## config.mk

```make
export PLATFORM = ihp-sg13g2
export DESIGN_NAME = nibble_serial_adder_ctrl
export DESIGN_NICKNAME = d
export VERILOG_FILES = /design/src/rtl/nibble_serial_adder_ctrl_pkg.sv /design/src/rtl/nibble_serial_adder_ctrl_slice.sv /design/src/rtl/nibble_serial_adder_ctrl.sv
export SDC_FILE = /design/constraint.sdc
export NUM_CORES = 1
export LEC_CHECK = 0
export BUFFER_PORTS_ARGS = -buffer_cell sg13g2_buf_4
export CAP_MARGIN = 40
export CORE_UTILIZATION = 49
export DETAILED_ROUTE_END_ITERATION = 8
export PLACE_DENSITY_LB_ADDON = 0.08
export SETUP_SLACK_MARGIN = 0.5
export SYNTH_ARGS = -nofsm -noshare
export SYNTH_HDL_FRONTEND = slang
export SYNTH_HIERARCHICAL = 1
export SYNTH_SLANG_ARGS = --single-unit
export TNS_END_PERCENT = 100
```

## constraint.sdc

```tcl
create_clock -name clk -period 1.6 [get_ports clk]
set_input_delay 0.16 -clock clk [delete_from_list [all_inputs] [get_ports clk]]
set_output_delay 0.16 -clock clk [all_outputs]
set_load 0.01 [all_outputs]
```

## src/rtl/nibble_serial_adder_ctrl_pkg.sv

```systemverilog
// Shared types and helpers for the nibble-serial adder controller.
// Nibble width, FSM state encoding and nibble count.
package adder_ctrl_pkg;

  localparam int NIB_W = 4;

  typedef enum logic [1:0] {
    IDLE = 2'd0,
    RUN  = 2'd1,
    DONE = 2'd2
  } state_e;

  function automatic int nibbles(input int width);
    return width / NIB_W;
  endfunction

endpackage

```

## src/rtl/nibble_serial_adder_ctrl_slice.sv

```systemverilog
// Combinational 4-bit ripple-carry adder slice.
// c3 is the carry into the top bit, used for signed overflow.
module add4_slice
  import adder_ctrl_pkg::*;
(
  input  logic [NIB_W-1:0] a,
  input  logic [NIB_W-1:0] b,
  input  logic             cin,
  output logic [NIB_W-1:0] s,
  output logic             cout,
  output logic             c3
);

  logic [NIB_W:0] c;

  always_comb begin
    c    = '0;
    s    = '0;
    c[0] = cin;
    for (int i = 0; i < NIB_W; i++) begin
      s[i]   = a[i] ^ b[i] ^ c[i];
      c[i+1] = (a[i] & b[i]) | (c[i] & (a[i] ^ b[i]));
    end
  end

  assign cout = c[NIB_W];
  assign c3   = c[NIB_W-1];

endmodule

```

## src/rtl/nibble_serial_adder_ctrl.sv

```systemverilog
// WIDTH-bit adder built from one 4-bit slice, one nibble per cycle.
// Define ADD_OVF_EN to add the registered signed-overflow output ovf.
module nibble_serial_adder_ctrl
  import adder_ctrl_pkg::*;
#(
  parameter int WIDTH = 16
) (
  input  logic             clk,
  input  logic             rst_n,
  input  logic             in_valid,
  output logic             in_ready,
  input  logic [WIDTH-1:0] a,
  input  logic [WIDTH-1:0] b,
  input  logic             cin,
  output logic             out_valid,
  input  logic             out_ready,
  output logic [WIDTH-1:0] sum,
  output logic             cout,
  output logic             busy
`ifdef ADD_OVF_EN
  ,
  output logic             ovf
`endif
);

  localparam int NIB = nibbles(WIDTH);
  localparam int IW  = (NIB > 1) ? $clog2(NIB) : 1;

  state_e                  state;
  logic [NIB-1:0][NIB_W-1:0] a_q;
  logic [NIB-1:0][NIB_W-1:0] b_q;
  logic [NIB-1:0][NIB_W-1:0] sum_q;
  logic [IW-1:0]           idx;
  logic                    carry_q;
  logic                    cout_q;
  logic [NIB_W-1:0]        s;
  logic                    co;
  logic                    last;

`ifdef ADD_OVF_EN
  logic c3;
  logic ovf_q;
`else
  logic unused_c3;
`endif

  add4_slice u_slice (
    .a    (a_q[idx]),
    .b    (b_q[idx]),
    .cin  (carry_q),
    .s    (s),
    .cout (co),
`ifdef ADD_OVF_EN
    .c3   (c3)
`else
    .c3   (unused_c3)
`endif
  );

  assign last = (idx == IW'(NIB - 1));

  always_ff @(posedge clk or negedge rst_n) begin
    if (!rst_n) begin
      state   <= IDLE;
      a_q     <= '0;
      b_q     <= '0;
      sum_q   <= '0;
      idx     <= '0;
      carry_q <= 1'b0;
      cout_q  <= 1'b0;
`ifdef ADD_OVF_EN
      ovf_q   <= 1'b0;
`endif
    end else begin
      unique case (state)
        IDLE: begin
          if (in_valid) begin
            a_q     <= a;
            b_q     <= b;
            carry_q <= cin;
            idx     <= '0;
            state   <= RUN;
          end
        end
        RUN: begin
          sum_q[idx] <= s;
          carry_q    <= co;
          idx        <= idx + IW'(1);
          if (last) begin
            cout_q <= co;
`ifdef ADD_OVF_EN
            ovf_q  <= c3 ^ co;
`endif
            state  <= DONE;
          end
        end
        DONE: begin
          if (out_ready) state <= IDLE;
        end
        default: state <= IDLE;
      endcase
    end
  end

  assign sum       = sum_q;
  assign cout      = cout_q;
  assign in_ready  = (state == IDLE);
  assign out_valid = (state == DONE);
  assign busy      = (state != IDLE);
`ifdef ADD_OVF_EN
  assign ovf       = ovf_q;
`endif

endmodule
```

=== Word-level counts from Yosys, hierarchy flattened ===
Index checks and enable logic that the tools add are counted.

* Input bits: 37
* Word-level logic and storage cells: 68
* Flip-flop bits (word level): 54
* Output and inout bits: 20

* Bitwise gates (word level): 20
* Add/sub/neg operators: 1
* Magnitude comparators: 2
* Multiplexer cells: 15
* Equality and inequality tests: 6
* Reduce and logical (&&, ||, !) cells: 8

{| class="wikitable"
|+ Operators by type and width
! cell !! number
|-
| $bmux 4 s2 || 2
|-
| $bwmux 16 || 1
|-
| $mux 4 || 3
|-
| $and 1x1->1 || 8
|-
| $demux 4 s2 || 1
|-
| $mux 2 || 4
|-
| $xor 1x1->1 || 8
|-
| $pmux 2 s3 || 1
|-
| $reduce_and 2->1 || 3
|-
| $eq 2x2->1 const B || 2
|-
| $ne 2x2->1 const B || 2
|-
| $or 1x1->1 || 4
|-
| $pmux 2 s2 || 1
|-
| $reduce_bool 2->1 || 2
|-
| $lt 2x3->1 const B || 1
|-
| $reduce_and 3->1 || 1
|-
| $add 2x1->2 const B || 1
|-
| $eq 2x1->1 const B || 1
|-
| $ge 2x1->1 const B || 1
|-
| $logic_not 2->1 || 1
|-
| $ne 2x1->1 const B || 1
|-
| $pmux 1 s2 || 1
|-
| $logic_and 1x1->1 || 1
|-
| $mux 1 || 1
|}

=== Longest topological paths before layout ===
Gate-level depths: netlist of the first run.

* Depth in word-level cells: 12
* Mapped depth: 8
* Depth with buffers taken out: 7

=== Hierarchy ===
The synthesis of the first run kept the hierarchy.

{| class="wikitable"
|+ By module, submodules not included
! module !! cells an instance !! seq. area each (µm²) !! instances !! area an instance (µm²)
|-
| nibble_serial_adder_ctrl || 146 || 2645.4 || 1 || 4229.3
|-
| add4_slice || 27 || 0.0 || 1 || 290.3
|}

=== Worst setup path after synthesis of the first run ===
No wires, ideal clock.

* Kind: reg2reg
* Start point: reg idx[0]
* End point: reg sum_q, in the netlist sum[11]
* Cell stages (with the launch flop): 8
* Required time: 1.482 ns
* Arrival: 1.423 ns
* Buffers on the path: 1
* Library setup time: 0.118 ns
* Clock period less this slack: 1.541 ns
* Setup slack: 0.059 ns
* Cells stage by stage: dfrbpq_1 -> buf_2 -> mux4_1 -> o21ai_1 -> a21oi_1 -> nor3_2 -> xnor2_1 -> mux2_1

* Word-level cells in the longest chain between the ends: 11
* Elaborated cells on any way between the ends: 24
* Classes of those cells: 2 x order compare; 7 x mux; 14 x bitwise; 1 x reduce/logical

{| class="wikitable"
|+ RTL lines
! item !! RTL line !! RTL
|-
| start: declaration || nibble_serial_adder_ctrl.sv:33 || <nowiki>logic [IW-1:0] idx;</nowiki>
|-
| start signal: assignment || nibble_serial_adder_ctrl.sv:88 || <nowiki>idx <= idx + IW'(1);</nowiki>
|-
| $bmux 4 s2 (on tied branches) || nibble_serial_adder_ctrl.sv:48, nibble_serial_adder_ctrl.sv:49 ||
|-
| $mux 4 (on tied branches) || nibble_serial_adder_ctrl.sv:48, nibble_serial_adder_ctrl.sv:49 ||
|-
| $xor 1x1->1 || nibble_serial_adder_ctrl_slice.sv:22 || <nowiki>c[i+1] = (a[i] & b[i]) | (c[i] & (a[i] ^ b[i]));</nowiki>
|-
| $and 1x1->1 || nibble_serial_adder_ctrl_slice.sv:22 ||
|-
| $or 1x1->1 || nibble_serial_adder_ctrl_slice.sv:22 ||
|-
| $and 1x1->1 || nibble_serial_adder_ctrl_slice.sv:22 ||
|-
| $or 1x1->1 || nibble_serial_adder_ctrl_slice.sv:22 ||
|-
| $and 1x1->1 || nibble_serial_adder_ctrl_slice.sv:22 ||
|-
| $or 1x1->1 || nibble_serial_adder_ctrl_slice.sv:22 ||
|-
| $xor 1x1->1 (*) || nibble_serial_adder_ctrl_slice.sv:21 || <nowiki>s[i] = a[i] ^ b[i] ^ c[i];</nowiki>
|-
| named net s[3] || nibble_serial_adder_ctrl.sv:36 || <nowiki>logic [NIB_W-1:0] s;</nowiki>
|-
| $bwmux 16 (*) || nibble_serial_adder_ctrl.sv:86 || <nowiki>sum_q[idx] <= s;</nowiki>
|-
| end signal: indexed assignment || nibble_serial_adder_ctrl.sv:86 ||
|-
| end: declaration || nibble_serial_adder_ctrl.sv:32 || <nowiki>logic [NIB-1:0][NIB_W-1:0] sum_q;</nowiki>
|}

The timed path passes the listed nets; every way through them passes the cells marked *. The select of a mux whose other input is x is not followed.
A chain may end at the register's enable or synchronous reset.

=== Worst setup path after layout of the first run ===
* Start point: reg idx[0]
* End point: reg carry_q

* Word-level cells in the longest chain between the ends: 12
* Elaborated cells on any way between the ends: 21
* Classes of those cells: 5 x mux; 16 x bitwise

{| class="wikitable"
|+ RTL lines
! item !! RTL line !! RTL
|-
| $bmux 4 s2 (on tied branches) || nibble_serial_adder_ctrl.sv:48, nibble_serial_adder_ctrl.sv:49 ||
|-
| $mux 4 (on tied branches) || nibble_serial_adder_ctrl.sv:48, nibble_serial_adder_ctrl.sv:49 ||
|-
| $xor 1x1->1 || nibble_serial_adder_ctrl_slice.sv:22 ||
|-
| $and 1x1->1 || nibble_serial_adder_ctrl_slice.sv:22 ||
|-
| $or 1x1->1 || nibble_serial_adder_ctrl_slice.sv:22 ||
|-
| $and 1x1->1 || nibble_serial_adder_ctrl_slice.sv:22 ||
|-
| $or 1x1->1 || nibble_serial_adder_ctrl_slice.sv:22 ||
|-
| $and 1x1->1 || nibble_serial_adder_ctrl_slice.sv:22 ||
|-
| $or 1x1->1 || nibble_serial_adder_ctrl_slice.sv:22 ||
|-
| $and 1x1->1 || nibble_serial_adder_ctrl_slice.sv:22 ||
|-
| $or 1x1->1 (*) || nibble_serial_adder_ctrl_slice.sv:22 ||
|-
| named net co || nibble_serial_adder_ctrl.sv:37 || <nowiki>logic co;</nowiki>
|-
| $pmux 1 s2 (*) || nibble_serial_adder_ctrl.sv:75 || <nowiki>unique case (state)</nowiki>
|-
| end signal: assignment || nibble_serial_adder_ctrl.sv:80 || <nowiki>carry_q <= cin;</nowiki>
|-
| end signal: assignment || nibble_serial_adder_ctrl.sv:87 || <nowiki>carry_q <= co;</nowiki>
|-
| end: declaration || nibble_serial_adder_ctrl.sv:34 || <nowiki>logic carry_q;</nowiki>
|}

Marks and branches as above.

==> impl.org, run 1 <==
** Run status
- Result of the run :: complete, no violations

** Timing
- The max-fanout violation count was 0.
- In this run the tightest slew margin relative to its limit is 0.912.
- Setup slack on the critical path of the routed design comes to 0.217 ns.
- In the finished design, the share of the clock period the worst path needs comes to 0.865.
- The worst path needs roughly 1.4 ns of the cycle, external delays included.
- Between clock sinks in the finished design, the worst skew comes to between 0.007 and 0.008 ns.
- Setup total negative slack on the finished layout was measured at 0 ns.
- The count of pins over their slew limit is 0.
- Setup violations remaining at the end of the flow were counted as 0.
- Slew @ Worst Pin :: between 0.2 and 0.25 ns
- Highest achievable clock rate :: 0.723 GHz
- Setup repair after global routing could not meet its margin everywhere.
- The hold violation count in the final report was 0.

** Route
- In the routed layout, each cell is associated on average with a via count of about 6.0.
- For this block, the routed nets add up to approximately 8.0 mm of wire.
- Mean routed wirelength per cell :: around 29 um
- Detailed Route Iter0 Violations :: between 80 and 90
- After detailed routing, the number of remaining DRC violations is 0.
- Vias post-DR :: between 1500 and 2000
- The first TritonRoute pass finished after 4 iterations.
- Post-route ant nets :: 0

** Layout
- Counting the fill cells in the layout gives around 440.
- The sequential cells in the finished layout cover a total of around 2600 um2.
- Total Nets Final :: 308
- Multi-input combinational cell area :: around 1800 um2
- Area delta synth->final :: 27.7%
- The repair_antennas step left the layout with diodes totalling 0.
- In the final layout, the share of cells above drive strength 1 is 0.341.
- Measured on the finished design, the core utilization comes to 0.639.
- Non-filler instance count after layout :: 276

** Clocking
- Clock-pin slew of the registers on the worst-case setup and hold paths :: approximately 0.05 ns
- In this run the deepest clock path goes through 2 buffers.
- For the worst-skew pair, the clock arrives at the later sink with an insertion delay of 0.24 ns.
- CTS tree :: built
- The clock net in this run drives a total of between 50 and 60 sinks.
- The root buffer cell chosen for the clock tree is buf_4.
- Clock tree synthesis inserted a total of 9 buffers.
- Number of hold buffers added after CTS :: 0
- H-tree levels :: 3

** Synthesis
- Average instance area after synthesis :: about 26 um2
- Number of instances in the synthesized netlist :: 172
- For this run, the number of Yosys warnings is 4.
- Area of the mapped netlist :: roughly 4500 um2
- The number of nets in the synthesized netlist is 209.

** Floorplan
- Total core area :: 9030 um2
- The flow inserted 0 tap cells.
- The floorplan step set the die height to 131 um.
- Row count :: 25
- Number of top-level design ports :: 57
- Width of the chip :: 131 um
- Initial cell density of the core :: 0.500
- Total die area :: 17200 um2

** Worst setup path
- For the worst setup path, the data required time is ~1.7 ns.
- The worst setup path is captured at a flip-flop.
- STA classifies the critical path startpoint as a flip-flop.
- In this run the worst path has a maximum fanout of 6.
- The worst setup path is of the flip-flop to flip-flop kind.
- Data arrives at the worst endpoint at 1.50 ns.

** GRT
- First-pass GRT wire length :: 12.5 mm
- Pin count of the biggest net entering global routing :: 9
- Initial antenna violation count :: 0
- Global routing finished with a remaining overflow of 0.
- Vias in the first global route :: roughly 1800
- For this run, the total global-route usage over all layers was measured as 0.0668.

** Run
- Max Cap Violations :: 0

** Placed design
- Detailed placement ended at an HPWL of about 6.1 mm.
- Before CTS, the worst setup slack after placement is 0.0847 ns.
- Placer's final routability congestion estimate :: 0.501
- Cell count after placement :: ~240
- Port Buffer Count :: 56

** Min path
- Classification of the worst-slack hold path :: input pin to flip-flop
-- per-stage QoR --
step	hold slack [ns]	instance area, um2
after global routing	0.0844	5770
after floorplan	0.257	4540
after detailed placement	0.311	5340
after global placement	0.311	5340
after CTS	0.101	5660
final	0.108	5770
-- layer usage --
| layer | part of all wire | wire length (um) | vias to the layer above | track usage |
|---|---|---|---|---|
| Metal5 | 0 | 0 | - | 0 |
| Metal4 | 0.024 | 194 | 0 | 0.000551 |
| Metal3 | 0.40 | 3210 | 28 | 0.0940 |
| Metal2 | 0.58 | 4630 | 741 | 0.185 |
| Metal1 | - | - | 880 | - |
-- registers in the layout (all words and copies together), names as in the netlist --
| register | cells |
|---|---|
| a_q | 16 |
| b_q | 16 |
| sum | 16 |
| idx | 2 |
| state | 2 |
| carry_q | 1 |
| cout | 1 |
-- repair_timing --
item                                    4_1_cts  5_1_grt
setup buffers                                16        7
pin swaps                                     4        8
endpoints found under the setup margin       38       44
gates resized for setup                       7       11
-- cell type report --
| class | instances | share of cell area |
|---|---|---|
| clock inverters | 2 | 0.00189 |
| inverters | 1 | 0.00189 |
| flip-flops and latches | 54 | 0.459 |
| clock buffers | 14 | 0.0289 |
| multi-input cells | 108 | 0.307 |
| repair buffers | 97 | 0.200 |
-- critical path, stage by stage (launching register included) --
cell and delay [ns]:
dfrbpq_2 0.25, mux4_1 0.27, o21ai_1 0.10, buf_2 0.12
a21oi_2 0.10, nor4_2 0.18, nor3_2 0.08, a22oi_1 0.10
nand2_1 0.07
-- final timing paths --
check / from / end / cells after the start / slack [ns]
worst max-delay path: idx[0]$_DFFE_PN0P_ / carry_q$_DFFE_PN0P_ / 8 / 0.22
worst min-delay path: b[7] / b_q[7]$_DFFE_PN0P_ / 2 / 0.11
worst max register to register: idx[0]$_DFFE_PN0P_ / carry_q$_DFFE_PN0P_ / 8 / 0.22
worst min register to register: b_q[8]$_DFFE_PN0P_ / b_q[8]$_DFFE_PN0P_ / 1 / 0.32
max in group asynchronous: rst_n / a_q[7]$_DFFE_PN0P_ / 3 / 0.95
min in group asynchronous: rst_n / a_q[1]$_DFFE_PN0P_ / 1 / 0.13
-- layout by cell type (no fill, tap or decap), drive strengths merged --
cell type / instances
buf: 111
dfrbpq: 54
mux2: 49
mux4: 8
nor2b: 6
o21ai: 6
xnor2: 6
nand2: 6
a21oi: 5
nand2b: 3
nor2: 3
a22oi: 3
inv: 3
nor3: 3
xor2: 2
nor4: 2
and3: 2
or2: 1
or3: 1
nand3b: 1
nand3: 1
Power of run 1 is left out: the tool's default activity adds up to more than one toggle a clock period on the data nets, which glitch-free logic cannot reach.
==> run 2: changes to the inputs <==
--- a/config.mk
+++ b/config.mk
@@ -7,7 +7,7 @@
 export LEC_CHECK = 0
 export BUFFER_PORTS_ARGS = -buffer_cell sg13g2_buf_4
 export CAP_MARGIN = 40
-export CORE_UTILIZATION = 49
+export CORE_UTILIZATION = 30
 export DETAILED_ROUTE_END_ITERATION = 8
 export PLACE_DENSITY_LB_ADDON = 0.08
 export SETUP_SLACK_MARGIN = 0.5
==> run 2 against run 1 <==
Effect of this change:
- worst hold slack better by 0.0020 ns
- global-route usage is 1.9 points lower
- worst setup slack better by 0.017 ns
- sequential cell count stayed put
- clock skew hardly changed
- non-clock buffer count is 2 lower
- routed wire length is 2.8% higher
- count of clock-buffer cells in the layout stayed put
==> impl.org, run 2 (same netlist as run 1, synthesis figures left out) <==
** Run status
- Result of the run :: complete, no violations

** Clocking
- After clock tree synthesis, the clock-pin slew on the worst setup and hold paths is roughly 0.050 ns.
- Clock network latency to the later pin of the worst-skew pair :: between 0.2 and 0.25 ns
- Maximum count of clock buffers along a single path :: 2
- Number of buffers created by CTS :: 9
- H-tree levels :: 3
- TritonCTS built the clock tree.
- Number of hold buffers added after CTS :: 0
- Cell at the root of the clock tree :: buf_4
- Clock sink count :: 54

** Layout
- Antenna cells :: 0
- Compared with the post-synthesis result, the final layout area differs by 26.6%.
- Finished Cell Area :: roughly 5700 um2
- Of the cells placed in the final design, the portion with a size suffix greater than 1 is 0.321.
- At the end of the flow, the number of nets in the layout was slightly above 300.
- Most frequent cells in the layout :: buf_4 (68), dfrbpq_1 (52), mux2_1 (47)
- Most common library cell in the layout ignoring fill and taps :: buf_4
- At the end of the flow the core is filled with cells to 0.386.

** Worst setup path
- In this run the critical register-to-register path is captured at carry_q$_DFFE_PN0P_.
- Arrival time reported for the critical path endpoint :: ~1.5 ns
- The worst setup path is of the flip-flop to flip-flop kind.
- Crit path max-delay family :: simple AND/OR/NAND/NOR gates
- Critical Path Fanout Max :: 5
- Cell type of the slowest stage on the worst timing path :: mux4_1
- List of cells traversed by the critical path :: mux4_1 > buf_2 > a22oi_1 > a21oi_2 > nor4_1 > nor3_1 > a22oi_1 > nand2_1
- The worst setup path is captured at a flip-flop.
- Critical path buffer and inverter count :: 1
- Among the stages of the critical path, the cell type that occurs most often is a22oi_1.
- For flop-to-flop paths, the worst setup slack is around 0.23 ns.
- Counting cells, the worst reg-to-reg path comes to 8.
- Required time worst endpoint :: ~1.7 ns
- In this run the critical register-to-register path is launched from idx[0]$_DFFE_PN0P_.
- The worst setup path is launched from a flip-flop.
- The most critical setup path has its startpoint at idx[0]$_DFFE_PN0P_.
- In this design, the stage delay of the slowest critical-path cell is about 0.27 ns.

** Timing
- Setup slack closes at between 0.2 and 0.25 ns.
- For the final routed database, the setup TNS stands at 0 ns.
- The routed design could run at a clock period as short as around 1.4 ns.
- Between clock sinks in the finished design, the worst skew comes to ~0.007 ns.
- Setup violations remaining at the end of the flow were counted as 0.
- For this run, the top clock speed supported by timing is 0.732 GHz.
- The count of pins over their slew limit is 0.
- Setup repair after global routing could not meet its margin everywhere.
- The max-fanout violation count was 0.
- Measured against its own limit, the worst slew margin works out to 0.905.
- Crit share post-route :: 0.854
- The hold violation count in the final report is 0.
- At the pin with the least slew margin, the transition time is between 0.2 and 0.25 ns.

** Placed design
- At the placement stage, the worst setup path has a slack of roughly 0.11 ns.
- Routability-driven placement finished with a final weighted congestion of ~0.48.
- Port Buffer Count :: 56
- Detailed placement ended at an HPWL of 6.44 mm.
- Total placed instance area :: about 5400 um2

** Route
- Avg Vias per Cell :: 5.78
- In the routed design, unresolved DRC markers number 0.
- Detailed routing inserted a total of 1584 vias.
- In this run, the number of DRC markers left after iteration 0 of detailed routing was approximately 90.
- Metal2 WL :: about 4.3 mm
- Number of detailed-route iterations in the first pass :: 2
- Total length of routed Metal4 wires :: roughly 50 um
- The routed design uses a little under 4 mm of Metal3 wire.
- Post-detailed-routing wire length :: about 8.3 mm
- In this run the remaining antenna-violating nets after routing total 0.
- After detailed routing, the average wire length per cell comes to between 30 and 40 um.

** Run
- Across the run, the number of max-cap violations was 0.

** Floorplan
- 57 I/O pins were placed.
- In this run the standard cell core region covers ~15000 um2.
- Initial cell density of the core :: 0.305
- The floorplan step defined a die boundary enclosing ~25000 um2.
- Width of the chip :: around 160 um
- DIE HEIGHT :: 158 um
- The flow inserted 0 tap cells.
- Row count :: 32

** GRT
- In the global route stage, overall resource usage came out at 0.0481.
- Gr ovfl total :: 0
- First-pass GRT wire length :: between 10 and 15 mm
- The via count of the first global-routing pass is 1867.
- Entering global routing, the biggest net connects 9 pins.
- The number of antenna violations at the first check in global routing came to 0.

** Min path
- Classification of the worst-slack hold path :: input pin to flip-flop
- The path with the worst hold slack has its endpoint at b_q[7]$_DFFE_PN0P_.
- The worst hold path passes through 2 cells.
- In this run the most critical hold path is launched from b[7].
run 2: cell count changes in the layout (fill, tap and decap cells not counted), sizes merged:
cell / change
buf: -2
run 2: area by class of cell:
class	instances	area (um2)
Clock buffer	14	167
Fill cell	921	9090
Clock inverter	2	10.9
Timing Repair Buffer	95	1130
Sequential cell	54	2650
Multi-Input combinational cell	108	1740
Inverter	1	10.9
run 2: worst reg2reg max path, stage delays in order (launching register included):
cell,delay (ns)
dfrbpq_2,0.25
mux4_1,0.27
buf_2,0.10
a22oi_1,0.12
a21oi_2,0.11
nor4_1,0.17
nor3_1,0.10
a22oi_1,0.09
nand2_1,0.05
run 2: what timing repair did:
item	CTS	global route
gates resized for setup	7	5
setup buffers	9	7
setup endpoints to repair	36	47
hold endpoints to repair	0	0
pin swaps	5	6
run 2: worst max-delay path by stage:
stage                                      to  slack (ns)  depth (start not counted)
after floorplan           sum[11]$_DFFE_PN0P_        0.23                          7
after global placement    sum[11]$_DFFE_PN0P_        0.17                          7
after detailed placement  sum[11]$_DFFE_PN0P_        0.11                          7
after CTS                 sum[11]$_DFFE_PN0P_        0.23                          7
after global routing      sum[11]$_DFFE_PN0P_        0.12                          7
final                     carry_q$_DFFE_PN0P_        0.23                          8
run 2: stage by stage:
stage / std cells / hold slack (ns)
final: 274 / 0.110
after global routing: 274 / 0.0786
after CTS: 267 / 0.0950
after detailed placement: 242 / 0.311
after global placement: 242 / 0.313
after floorplan: 172 / 0.257
run 2: per-layer routing:
metal | vias to the layer above | share of wire | global-route usage
Metal1 | 878 | - | -
Metal2 | 698 | 0.52 | 0.113
Metal3 | 8 | 0.47 | 0.0821
Metal4 | 0 | 0.0061 | 0
Metal5 | - | 0 | 0
Power of run 2 is left out for the same reason.
